--- src/rtl/led_cmd_sequencer.sv ---
// Host-side sequencer for the 20-LED controller: buffers 8-bit commands in a FIFO and
// serialises each valid one MSB first onto DATA/CLK/LATCH at a DIV-cycle phase rate.
module led_cmd_sequencer #(
  parameter int unsigned DEPTH    = 4,
  parameter int unsigned DIV      = 4,
  parameter int unsigned NUM_LEDS = 20
) (
  input  logic       CLK,
  input  logic       RESET,
  input  logic [7:0] CMD,
  input  logic       CMD_VALID,
  output logic       CMD_READY,
  output logic       SR_DATA,
  output logic       SR_CLK,
  output logic       SR_LATCH,
  output logic       BUSY,
  output logic       ERR
);

  localparam int unsigned PtrW = (DEPTH > 1) ? $clog2(DEPTH) : 1;
  localparam int unsigned CntW = $clog2(DEPTH + 1);
  localparam int unsigned PhW  = (DIV > 1) ? $clog2(DIV) : 1;

  localparam logic [CntW-1:0] Full     = CntW'(DEPTH);
  localparam logic [PhW-1:0]  PhLast   = PhW'(DIV - 1);
  localparam logic [5:0]      NumLedsW = 6'(NUM_LEDS);

  typedef enum logic [2:0] {StIdle, StShiftLo, StShiftHi, StLatch, StGap} state_e;

  state_e          state_q, state_d;
  logic [PhW-1:0]  phase_q, phase_d;
  logic [2:0]      bit_idx_q, bit_idx_d;
  logic [6:0]      shift_q, shift_d;
  logic            sr_data_q, sr_data_d;
  logic            sr_clk_q, sr_clk_d;
  logic            sr_latch_q, sr_latch_d;
  logic            busy_q, busy_d;
  logic            err_q, err_d;

  logic [7:0]      mem_q [DEPTH];
  logic [PtrW-1:0] wr_ptr_q, wr_ptr_d, rd_ptr_q, rd_ptr_d;
  logic [CntW-1:0] count_q, count_d;

  logic            push, pop, empty, full, addr_ok, phase_last;
  logic [7:0]      head;

  assign empty      = (count_q == '0);
  assign full       = (count_q == Full);
  assign push       = CMD_VALID && !full;
  assign head       = mem_q[rd_ptr_q];
  assign addr_ok    = ({1'b0, head[4:0]} < NumLedsW);
  assign phase_last = (phase_q == PhLast);

  always_comb begin
    wr_ptr_d = push ? wr_ptr_q + 1'b1 : wr_ptr_q;
    rd_ptr_d = pop ? rd_ptr_q + 1'b1 : rd_ptr_q;
    count_d  = count_q;
    if (push && !pop) begin
      count_d = count_q + 1'b1;
    end else if (pop && !push) begin
      count_d = count_q - 1'b1;
    end
  end

  always_comb begin
    state_d    = state_q;
    phase_d    = phase_q;
    bit_idx_d  = bit_idx_q;
    shift_d    = shift_q;
    sr_data_d  = sr_data_q;
    sr_clk_d   = sr_clk_q;
    sr_latch_d = sr_latch_q;
    err_d      = 1'b0;
    pop        = 1'b0;
    unique case (state_q)
      StIdle: begin
        if (!empty) begin
          pop = 1'b1;
          if (addr_ok) begin
            shift_d   = head[6:0];
            bit_idx_d = 3'd7;
            sr_data_d = head[7];
            sr_clk_d  = 1'b0;
            phase_d   = '0;
            state_d   = StShiftLo;
          end else begin
            err_d = 1'b1;
          end
        end
      end
      StShiftLo: begin
        if (phase_last) begin
          phase_d  = '0;
          sr_clk_d = 1'b1;
          state_d  = StShiftHi;
        end else begin
          phase_d = phase_q + 1'b1;
        end
      end
      StShiftHi: begin
        if (phase_last) begin
          phase_d  = '0;
          sr_clk_d = 1'b0;
          if (bit_idx_q != 3'd0) begin
            bit_idx_d = bit_idx_q - 3'd1;
            sr_data_d = shift_q[6];
            shift_d   = {shift_q[5:0], 1'b0};
            state_d   = StShiftLo;
          end else begin
            sr_data_d  = 1'b0;
            sr_latch_d = 1'b1;
            state_d    = StLatch;
          end
        end else begin
          phase_d = phase_q + 1'b1;
        end
      end
      StLatch: begin
        if (phase_last) begin
          phase_d    = '0;
          sr_latch_d = 1'b0;
          state_d    = StGap;
        end else begin
          phase_d = phase_q + 1'b1;
        end
      end
      StGap: begin
        if (phase_last) begin
          phase_d = '0;
          state_d = StIdle;
        end else begin
          phase_d = phase_q + 1'b1;
        end
      end
      default: state_d = StIdle;
    endcase
    // BUSY is registered from next-state so it matches the state it describes
    busy_d = (state_d != StIdle) || (count_d != '0);
  end

  always_ff @(posedge CLK) begin
    if (!RESET) begin
      state_q    <= StIdle;
      phase_q    <= '0;
      bit_idx_q  <= '0;
      shift_q    <= '0;
      sr_data_q  <= 1'b0;
      sr_clk_q   <= 1'b0;
      sr_latch_q <= 1'b0;
      busy_q     <= 1'b0;
      err_q      <= 1'b0;
      wr_ptr_q   <= '0;
      rd_ptr_q   <= '0;
      count_q    <= '0;
    end else begin
      state_q    <= state_d;
      phase_q    <= phase_d;
      bit_idx_q  <= bit_idx_d;
      shift_q    <= shift_d;
      sr_data_q  <= sr_data_d;
      sr_clk_q   <= sr_clk_d;
      sr_latch_q <= sr_latch_d;
      busy_q     <= busy_d;
      err_q      <= err_d;
      wr_ptr_q   <= wr_ptr_d;
      rd_ptr_q   <= rd_ptr_d;
      count_q    <= count_d;
    end
  end

  always_ff @(posedge CLK) begin
    if (push) begin
      mem_q[wr_ptr_q] <= CMD;
    end
  end

  assign CMD_READY = !full;
  assign SR_DATA   = sr_data_q;
  assign SR_CLK    = sr_clk_q;
  assign SR_LATCH  = sr_latch_q;
  assign BUSY      = busy_q;
  assign ERR       = err_q;

endmodule

--- config.mk ---
export PLATFORM = asap7
export DESIGN_NAME = led_cmd_sequencer
export DESIGN_NICKNAME = d
export VERILOG_FILES = /design/src/rtl/led_cmd_sequencer.sv
export SDC_FILE = /design/constraint.sdc
export NUM_CORES = 1
export LEC_CHECK = 0
export ABC_CLOCK_PERIOD_IN_PS = 600
export BUFFER_PORTS_ARGS = -buffer_cell BUFx3_ASAP7_75t_R
export CAP_MARGIN = 20
export CORE_AREA = 1 1 14.5 14.7
export CORNER = TC
export CTS_BUF_LIST = BUFx8_ASAP7_75t_R
export DETAILED_ROUTE_END_ITERATION = 12
export DIE_AREA = 0 0 15.5 15.7
export PLACE_DENSITY = 0.49
export REMOVE_ABC_BUFFERS = 1
export SYNTH_ARGS = -nofsm -noshare
export SYNTH_HDL_FRONTEND = slang
export SYNTH_SLANG_ARGS = --single-unit
--- constraint.sdc ---
# times in ps, capacitances in fF
create_clock -name CLK -period 600 [get_ports CLK]
set_input_delay 120 -clock CLK [delete_from_list [all_inputs] [get_ports CLK]]
set_output_delay 120 -clock CLK [all_outputs]
set_load 5 [all_outputs]
==> results.ini, run 1 <==
[floorplanning]
num_io_pins = 17
fp.dieH_microns = 15.7
die-area_sq_um = 243
core_area_sq_um = 182
rows = 50
start_util = 0.235
die-width_microns = 15.5

[routing]
vias = 2783
via_per_inst = 6.12
wl_microns = 749
drt_iter0_drc = 39
post_drt_wl_per_cell_microns = 1.65
drc = 0
first_pass_iters = 4
drtAntennaViolNets = 0

[sta]
setup_viol = 0
hold_viol_final = 0
tns_ps = 0
fin_crit_ps = 404
slew_headroom = 0.489
min_period_over_period = 0.674
clock.fmax_mhz = 2470
final_max_slew_viol_count = 0
rsz0062_at_grt = false
worst_pin_slew_ps = 164
fin_skew_ps = 3.25

[min_path]
hold_path.class = flip-flop to flip-flop
hp-start = SR_LATCH

[setup_path]
required_ps = 647
path_cells = NAND2x1, OA211x2, OR4x1, AO21x1, OR4x1, OA211x2
end_kind = flip-flop
critPathTopFamily = compound AO/OA/AOI/OAI gates
cp-start-kind = flip-flop
cp_slowest_cell = DFFHQNx1
cpPeakStageDelay_ps = 120
critPathKind = flip-flop to flip-flop
arrival_ps = 452
cp_max_fo = 21
path_buf_inv = 0

[clock_network]
htree_levels = 3
cts_setup_buffers = 0
holdBufCountCts = 0
clock_path_buffers = 2
clkLatencyLatePin_ps = 54
post_cts_resized = 0
clock-sinks = 61
cts_tree = done
clk_pin_slew_worst_paths_ps = 15
cts_buffers = 9
clock-root-buffer = BUFx8

[cells_and_area]
final_cell_mix = DFFHQNx1, AO21x1, INVx1
final_common_cell = DFFHQNx1
post_route_cells_drive_above_1_share = 0.254
antenna_cells = 0
area_growth_pct = 11.2
fin_nets = 361

[power]
leakagePower_nw = 39.3
p_per_area_nw_per_um2 = 11500
power_uw = 549
ir_worst_vdd_uv = 1840

[logic_synthesis]
syn_inst = 342
synth.top_cell.area_share = 0.416
ys_types = 26
synth_area_sq_um = 42.7
synth-seq-cells = 61
synth_area_leader_cell = DFFHQNx1
synth_area_per_cell_sq_um = 0.125
synth_warnings = 1
synth.area.top_cells = DFFHQNx1, AO21x1, NAND2x1
yosysSeqAreaShare = 0.416

[place]
hpwlAfterDp_microns = 536
port_buffers = 16
gp_congestion = 0.519

[global_routing]
use_m4 = 0.0202
grt_use_m3 = 0.0703
gr-total-overflow = 0
grt_usage = 0.0395
grt_pass1_vias = 2512
top_usage_layer = M2
grt_max_degree = 29
grtUsagem2 = 0.0874
grt_pass1_wl_microns = 1210

[job]
drv_cap = 0

[outcome]
status = complete, no violations

## worst paths after layout
| path | slack, ps | endpoint | depth (start not counted) |
|---|---|---|---|
| setup reg to reg | 196 | bit_idx_q[1] | 6 |
| setup / recovery | 196 | bit_idx_q[1] | 6 |
| hold reg to reg | 61 | SR_LATCH | 1 |
| hold / removal | 61 | SR_LATCH | 1 |
## sequential cells by signal, summed over array words and instances (netlist names), named ones only
name,cells
bit_idx_q,3
SR_LATCH,1
rd_ptr_q,2
count_q,3
state_q,3
ERR,1
SR_CLK,1
BUSY,1
phase_q,2
mem_q,32
wr_ptr_q,2
SR_DATA,1
shift_q,7
## power breakdown
part	switching (mW)	internal (mW)	leakage [nW]
sequential	0.0356	0.192	13.8
clock	0.0493	0.0605	2.90
combinational	0.0959	0.115	22.6
## synth_stat cells
cell / number
DFFHQNx1: 61
AO21x1: 46
INVx1: 40
NAND2x1: 33
NOR2x1: 27
OA211x2: 21
AND3x1: 18
BUFx2: 16
OA21x2: 16
OR3x1: 13
AND4x1: 12
AND2x2: 11
OR4x1: 5
OR2x2: 4
XNOR2x2: 3
AO221x1: 2
AO32x1: 2
BUFx6f: 2
OAI21x1: 2
XOR2x2: 2
AOI211x1: 1
AOI21x1: 1
BUFx12f: 1
BUFx4f: 1
NAND3x1: 1
OA31x2: 1
## cell type report
type                    count  area, sq um
clock buffers              10         1.75
clock inverters             6        0.467
fillers                   840          134
inverters                  40         1.75
multi-input cells         221         21.3
flip-flops and latches     61         17.8
well taps                 100         2.92
repair buffers             17         1.49
## worst register-to-register path, stage by stage (launching register included)
cell and delay, ps:
DFFHQNx1 120, NAND2x1 21, OA211x2 43, OR4x1 52, AO21x1 74, OR4x1 52
OA211x2 36
## routing by layer
layer / routed length (microns) / vias up
M7: 0 / -
M6: 0 / 0
M5: 23 / 0
M4: 44 / 22
M3: 338 / 87
M2: 342 / 1500
M1: - / 1174
## logic make-up after synthesis
family,Yosys count,synth area share
flip-flops,61,0.416
buffers and inverters,60,0.0840
AO/OA/AOI/OAI,92,0.219
AND/OR/NAND/NOR,124,0.261
XOR/XNOR,5,0.0188
## stage by stage
stage / cell area [sq um] / worst slack, ps / util / hold WS, ps / std cells
finish: 47.5 / 196 / 0.262 / 60.5 / 455
CTS: 47.5 / 196 / 0.262 / 62.2 / 455
floorplan: 40.9 / 188 / - / 56.0 / 322
detailed placement: 45.3 / 201 / 0.249 / 62.1 / 439
global route: 47.5 / 178 / 0.262 / 63.6 / 455
global placement: 45.3 / 208 / 0.249 / 59.7 / 439
(Power assumes the default switching activity.)
==> run 2, diff against run 1 <==
--- a/config.mk
+++ b/config.mk
@@ -5,7 +5,7 @@
 export SDC_FILE = /design/constraint.sdc
 export NUM_CORES = 1
 export LEC_CHECK = 0
-export ABC_CLOCK_PERIOD_IN_PS = 600
+export ABC_CLOCK_PERIOD_IN_PS = 360
 export BUFFER_PORTS_ARGS = -buffer_cell BUFx3_ASAP7_75t_R
 export CAP_MARGIN = 20
 export CORE_AREA = 1 1 14.5 14.7
@@ -13,7 +13,7 @@
 export CTS_BUF_LIST = BUFx8_ASAP7_75t_R
 export DETAILED_ROUTE_END_ITERATION = 12
 export DIE_AREA = 0 0 15.5 15.7
-export PLACE_DENSITY = 0.49
+export PLACE_DENSITY = 0.5
 export REMOVE_ABC_BUFFERS = 1
 export SYNTH_ARGS = -nofsm -noshare
 export SYNTH_HDL_FRONTEND = slang
==> constraint.sdc (replaced) <==
# times in ps, capacitances in fF
create_clock -name CLK -period 360 [get_ports CLK]
set_input_delay 72 -clock CLK [delete_from_list [all_inputs] [get_ports CLK]]
set_output_delay 72 -clock CLK [all_outputs]
set_load 5 [all_outputs]
==> run 2 against run 1 <==
- via count up 3.0%
- worst hold slack worse by 18 ps
- fmax increased by 26%
- sequential share of layout area shrank 0.93 points
- clock power is 61% higher
- critical path type unchanged
- worst setup slack worse by 160 ps
- design area up 2.5%
- final cell count is 2.9% higher
- critical path depth rose by 2
- routed wire length increased by 4.1%
- largest power group is now combinational cells
- clock skew fell by 0.22 ps
- global-route usage up 0.071 points
==> results.ini, run 2 (synthesized netlist as in run 1, its figures left out) <==
[sta]
slew_headroom = 0.732  ; +0.243
hold_viol_final = 0  ; unchanged
tns_ps = 0  ; unchanged
fin_crit_ps = 322  ; -82.7 ps
final_max_slew_viol_count = 0  ; unchanged
worst_pin_slew_ps = 85.7  ; -77.9 ps
clock.fmax_mhz = 3110  ; +26%
min_period_over_period = 0.893  ; +0.219
setup_viol = 0  ; unchanged
rsz0062_at_grt = false
fin_skew_ps = 3.03  ; -0.223 ps

[setup_path]
critPathKind = flip-flop to flip-flop
arrival_ps = 362  ; -90 ps
critPathTopFamily = compound AO/OA/AOI/OAI gates
cpPeakStageDelay_ps = 54  ; -66 ps
path_cells = BUFx10, NAND2x1, OA211x2, OR4x1, AO21x1, BUFx6f, NAND2x1, OA211x2
required_ps = 400  ; -247 ps
cp-start-kind = flip-flop
cp_slowest_cell = DFFHQNx1
end_kind = flip-flop
r2r_slack_ps = 38  ; -157 ps
path_buf_inv = 2  ; +2
cp_max_fo = 32  ; +52%

[power]
ir_worst_vdd_uv = 2930  ; +59%
switchingPower_uw = 305  ; +69%
leakagePower_nw = 41.6  ; +5.9%
power_frac_comb = 0.415  ; +0.030
p_per_area_nw_per_um2 = 19200  ; +66%
p_seq_frac = 0.396  ; -0.019
p_sw_frac = 0.326  ; -0.00306
p_clk_frac = 0.189  ; -0.011
p_int_uw = 630  ; +71%

[job]
drv_cap = 0  ; unchanged

[clock_network]
clkLatencyLatePin_ps = 53  ; about the same
htree_levels = 3  ; unchanged
cts_buffers = 9  ; unchanged
clock-root-buffer = BUFx8
post_cts_resized = 0  ; unchanged
holdBufCountCts = 0  ; unchanged
clock-sinks = 61  ; unchanged
cts_tree = done
clock_path_buffers = 2  ; unchanged
clk_pin_slew_worst_paths_ps = 15  ; about the same
cts_setup_buffers = 0  ; unchanged

[floorplanning]
start_util = 0.235  ; unchanged
die-width_microns = 15.5  ; unchanged
die-area_sq_um = 243  ; unchanged
core_area_sq_um = 182  ; unchanged
fp.dieH_microns = 15.7  ; unchanged
num_io_pins = 17  ; unchanged
rows = 50  ; unchanged

[cells_and_area]
final_common_cell = DFFHQNx1
antenna_cells = 0  ; unchanged
area_growth_pct = 14.0
multi_input_area_sq_um = 21.3  ; unchanged
regArea_sq_um = 17.8  ; unchanged
fin_cells = 468  ; +2.9%
reg.largest.list = mem_q (32), shift_q (7)
post_route_cells_drive_above_1_share = 0.277  ; +0.0237
fill_cells = 835  ; -0.60%
final_cell_mix = DFFHQNx1, AO21x1, INVx1
largest_reg_flops = 32  ; unchanged
final_util = 0.268  ; +0.00667
top_register = mem_q
fin_nets = 374  ; +3.6%

[routing]
vias = 2867  ; +3.0%
drc = 0  ; unchanged
wl_microns = 780  ; +4.1%
first_pass_iters = 4  ; unchanged
drt_iter0_drc = 73  ; +87%
wl_m2_microns = 346  ; +1.2%
dr_wl_m4_microns = 54  ; +23%
drtAntennaViolNets = 0  ; unchanged
via_per_inst = 6.13  ; +0.16%
route.m3.wl_microns = 361  ; +6.8%
post_drt_wl_per_cell_microns = 1.67  ; +1.2%

[global_routing]
grt_usage = 0.0402  ; +0.000708
grt_pass1_wl_microns = 1250  ; +3.3%
grt_pass1_vias = 2523  ; +0.44%
grt_max_degree = 33  ; +14%
gr-total-overflow = 0  ; unchanged

[place]
post-place-cells = 452  ; +3.0%
gp_congestion = 0.535  ; +3.2%
hpwlAfterDp_microns = 559  ; +4.4%
port_buffers = 16  ; unchanged

[min_path]
hold_path.class = input pin to flip-flop

[outcome]
status = complete, no violations

==> run 2: worst paths after layout <==
path / startpoint / depth (start not counted) / to
setup / recovery: flip-flop / 8 / shift_q[5]
hold reg to reg: SR_LATCH / 1 / SR_LATCH
hold / removal: CMD[3] / 2 / mem_q[2][3]
setup reg to reg: flip-flop / 8 / shift_q[5]
==> run 2: cell type report <==
cell class | instances | share of cell area
Tap cell | 100 | 0.0599
Multi-Input combinational cell | 221 | 0.438
Clock buffer | 10 | 0.0359
Clock inverter | 6 | 0.00748
Sequential cell | 61 | 0.365
Timing Repair Buffer | 30 | 0.0575
Inverter | 40 | 0.0359
==> run 2: worst reg2reg max path, stage delays in order, from the launching register on <==
cell,delay [ps]
DFFHQNx1,54
BUFx10,34
NAND2x1,16
OA211x2,38
OR4x1,43
AO21x1,48
BUFx6f,36
NAND2x1,12
OA211x2,27
==> run 2: metal layers <==
metal | vias up | GRT usage | share of wire
M4 | 18 | 0.0213 | 0.069
M6 | 0 | 0 | 0
M2 | 1548 | 0.0910 | 0.44
M7 | - | 0 | 0
M5 | 0 | 0.0118 | 0.023
M1 | 1200 | - | -
M3 | 101 | 0.0730 | 0.46
==> run 2: power groups by stage <==
| stage | combinational, mW | clock [mW] | sequential (mW) |
|---|---|---|---|
| floorplan | 0.307 | 0 | 0.382 |
| global placement | 0.387 | 0 | 0.378 |
| detailed placement | 0.388 | 0 | 0.377 |
| CTS | 0.389 | 0.180 | 0.371 |
| global route | 0.407 | 0.187 | 0.375 |
| finish | 0.388 | 0.177 | 0.371 |
==> run 2: metrics by stage <==
step | instance area (sq um) | worst slack, ps | total power [mW] | hold slack, ps
floorplan | 40.9 | -51.7 | 0.690 | 56.0
global placement | 46.6 | 42.8 | 0.765 | 60.1
detailed placement | 46.6 | 38.3 | 0.765 | 60.6
CTS | 48.7 | 40.5 | 0.941 | 41.0
global route | 48.7 | 28.7 | 0.970 | 40.4
finish | 48.7 | 38.4 | 0.935 | 42.4
==> run 3, diff against run 2 <==
==> constraint.sdc (replaced) <==
# times in ps, capacitances in fF
create_clock -name CLK -period 360 [get_ports CLK]
set_input_delay 0 -clock CLK [delete_from_list [all_inputs] [get_ports CLK]]
set_output_delay 0 -clock CLK [all_outputs]
set_load 5 [all_outputs]
==> run 3 against run 2 <==
- non-clock buffer count grew 24
- worst hold slack lost 36 ps
- routed wire length grew 1.4%
- worst setup slack lost 1.6 ps
- clock-buffer cell count is the same
- fmax shrank 0.49%
- critical path depth is the same
- clock skew shrank 0.10 ps
- clock power is essentially flat
- critical path type unchanged
- largest power group unchanged
==> results.ini, run 3 (synthesized netlist as in run 1, its figures left out) <==
[setup_path]
arrival_ps = 364  ; +2 ps
cp-start-kind = flip-flop
path_cells = BUFx10, NAND2x1, OA211x2, OR4x1, AO21x1, BUFx6f, NAND2x1, OA211x2
critPathKind = flip-flop to flip-flop
cp_max_fo = 32  ; unchanged
end_kind = flip-flop
r2r_slack_ps = 37  ; -2 ps
r2r_cells = 8  ; unchanged
required_ps = 401  ; about the same
cp_slowest_cell = DFFHQNx1
cpPeakStageDelay_ps = 54  ; about the same
timing.rr.end = shift_q[4]

[sta]
fin_skew_ps = 2.93  ; -0.103 ps
fin_crit_ps = 323  ; +1.57 ps
rsz0062_at_grt = false
final_max_slew_viol_count = 0  ; unchanged
setup_viol = 0  ; unchanged
hold_viol_final = 0  ; unchanged
clock.fmax_mhz = 3090  ; -0.49%
slew_headroom = 0.732  ; about the same
min_period_over_period = 0.898  ; +0.00437
fin_hold_ws_ps = 6.16  ; -36.2 ps
worst_pin_slew_ps = 85.8  ; +0.141 ps
tns_ps = 0  ; unchanged

[power]
power_frac_comb = 0.417  ; +0.002
p_clk_frac = 0.188  ; about the same
p_sw_frac = 0.326  ; -0.000390
p_int_uw = 633  ; +0.52%
p_seq_frac = 0.394  ; -0.002
ir_worst_vdd_uv = 3030  ; +3.5%
leakagePower_nw = 43.3  ; +3.9%
switchingPower_uw = 306  ; +0.34%
p_per_area_nw_per_um2 = 18600  ; -3.0%

[place]
gp_congestion = 0.535  ; unchanged
port_buffers = 16  ; unchanged
hpwlAfterDp_microns = 559  ; unchanged
post-place-cells = 452  ; unchanged

[floorplanning]
die-area_sq_um = 243  ; unchanged
fp.dieH_microns = 15.7  ; unchanged
die-width_microns = 15.5  ; unchanged
core_area_sq_um = 182  ; unchanged
start_util = 0.235  ; unchanged
num_io_pins = 17  ; unchanged
rows = 50  ; unchanged

[cells_and_area]
antenna_cells = 0  ; unchanged
fin_nets = 398  ; +6.4%
fill_cells = 855  ; +2.4%
area_growth_pct = 18.1
final_util = 0.278  ; +0.00964
final_common_cell = DFFHQNx1
fin_cells = 492  ; +5.1%
largest_reg_flops = 32  ; unchanged
post_route_cells_drive_above_1_share = 0.321  ; +0.0443
top_register = mem_q
final_cell_mix = DFFHQNx1, AO21x1, INVx1
reg.largest.list = mem_q (32), shift_q (7)

[global_routing]
top_usage_layer = M2
gr-total-overflow = 0  ; unchanged
grt_use_m3 = 0.0757  ; +0.00274
use_m4 = 0.0200  ; -0.00128
grt_max_degree = 33  ; unchanged
grt_pass1_vias = 2648  ; +5.0%
grtUsagem2 = 0.0940  ; +0.00306
grt_usage = 0.0410  ; +0.000768
grt_pass1_wl_microns = 1280  ; +2.3%

[routing]
via_per_inst = 5.99  ; -2.2%
vias = 2948  ; +2.8%
drt_iter0_drc = 75  ; +2.7%
first_pass_iters = 4  ; unchanged
wl_microns = 791  ; +1.4%
drtAntennaViolNets = 0  ; unchanged
post_drt_wl_per_cell_microns = 1.61  ; -3.5%
drc = 0  ; unchanged

[min_path]
hold_path_end = SR_DATA
hold_path.class = input pin to flip-flop
hp-start = RESET
hold_depth = 3  ; +1

[outcome]
status = complete, no violations

[clock_network]
cts_buffers = 9  ; unchanged
htree_levels = 3  ; unchanged
cts_tree = done
clkLatencyLatePin_ps = 53  ; about the same
clk_pin_slew_worst_paths_ps = 15  ; about the same
clock-sinks = 61  ; unchanged
clock_path_buffers = 2  ; unchanged
clock-root-buffer = BUFx8

[job]
drv_cap = 0  ; unchanged

run 3: cell types whose count changed in the layout (fill, tap and decap cells not counted), sizes merged:
cell	before	now
BUF	40	64
run 3: worst max-delay path: cells and delay by family, from the launching register on:
family	cells	cell delay, ps
AO/OA/AOI/OAI	3	113
buffers and inverters	2	69
flip-flops	1	54
AND/OR/NAND/NOR	3	66
run 3: how the worst max path moves through the flow:
| stage | cells after the start | to | from | slack, ps |
|---|---|---|---|---|
| after CTS | 7 | shift_q[1] | flip-flop | 41 |
| after floorplan | 6 | bit_idx_q[1] | flip-flop | -52 |
| final | 8 | shift_q[4] | flip-flop | 37 |
| after global placement | 8 | shift_q[5] | flip-flop | 43 |
| after global routing | 8 | shift_q[1] | flip-flop | 29 |
| after detailed placement | 7 | shift_q[1] | flip-flop | 38 |
run 3: cell type report:
| cell class | instances | area, sq um | area share |
|---|---|---|---|
| repair buffers | 54 | 4.55 | 0.0901 |
| inverters | 40 | 1.75 | 0.0347 |
| clock inverters | 6 | 0.365 | 0.00722 |
| clock buffers | 10 | 1.75 | 0.0347 |
| flip-flops and latches | 61 | 17.8 | 0.352 |
| well taps | 100 | 2.92 | 0.0578 |
| multi-input cells | 221 | 21.3 | 0.423 |
run 3: what timing repair did:
action	CTS	global route
setup buffers	0	0
hold buffers	24	0
resized for setup	0	0
endpoints found under the hold margin	54	0
run 3: metal layers:
layer | routed length (microns) | up-vias
M7 | 0 | -
M6 | 0 | 0
M5 | 15 | 0
M4 | 47 | 16
M3 | 368 | 88
M2 | 360 | 1596
M1 | - | 1248
run 3: power groups by stage:
stage | Clock [mW] | Sequential [mW] | Combinational (mW)
detailed placement | 0 | 0.377 | 0.388
finish | 0.177 | 0.371 | 0.392
CTS | 0.180 | 0.371 | 0.394
global route | 0.187 | 0.375 | 0.412
global placement | 0 | 0.378 | 0.387
floorplan | 0 | 0.382 | 0.307
run 3: stage by stage:
stage                     area (sq um)  setup slack [ps]  power (mW)
after floorplan                   40.9             -51.7       0.690
after global placement            46.6              42.8       0.765
after detailed placement          46.6              38.3       0.765
after CTS                         50.5              40.5       0.945
after global routing              50.5              28.7       0.974
final                             50.5              36.8       0.940
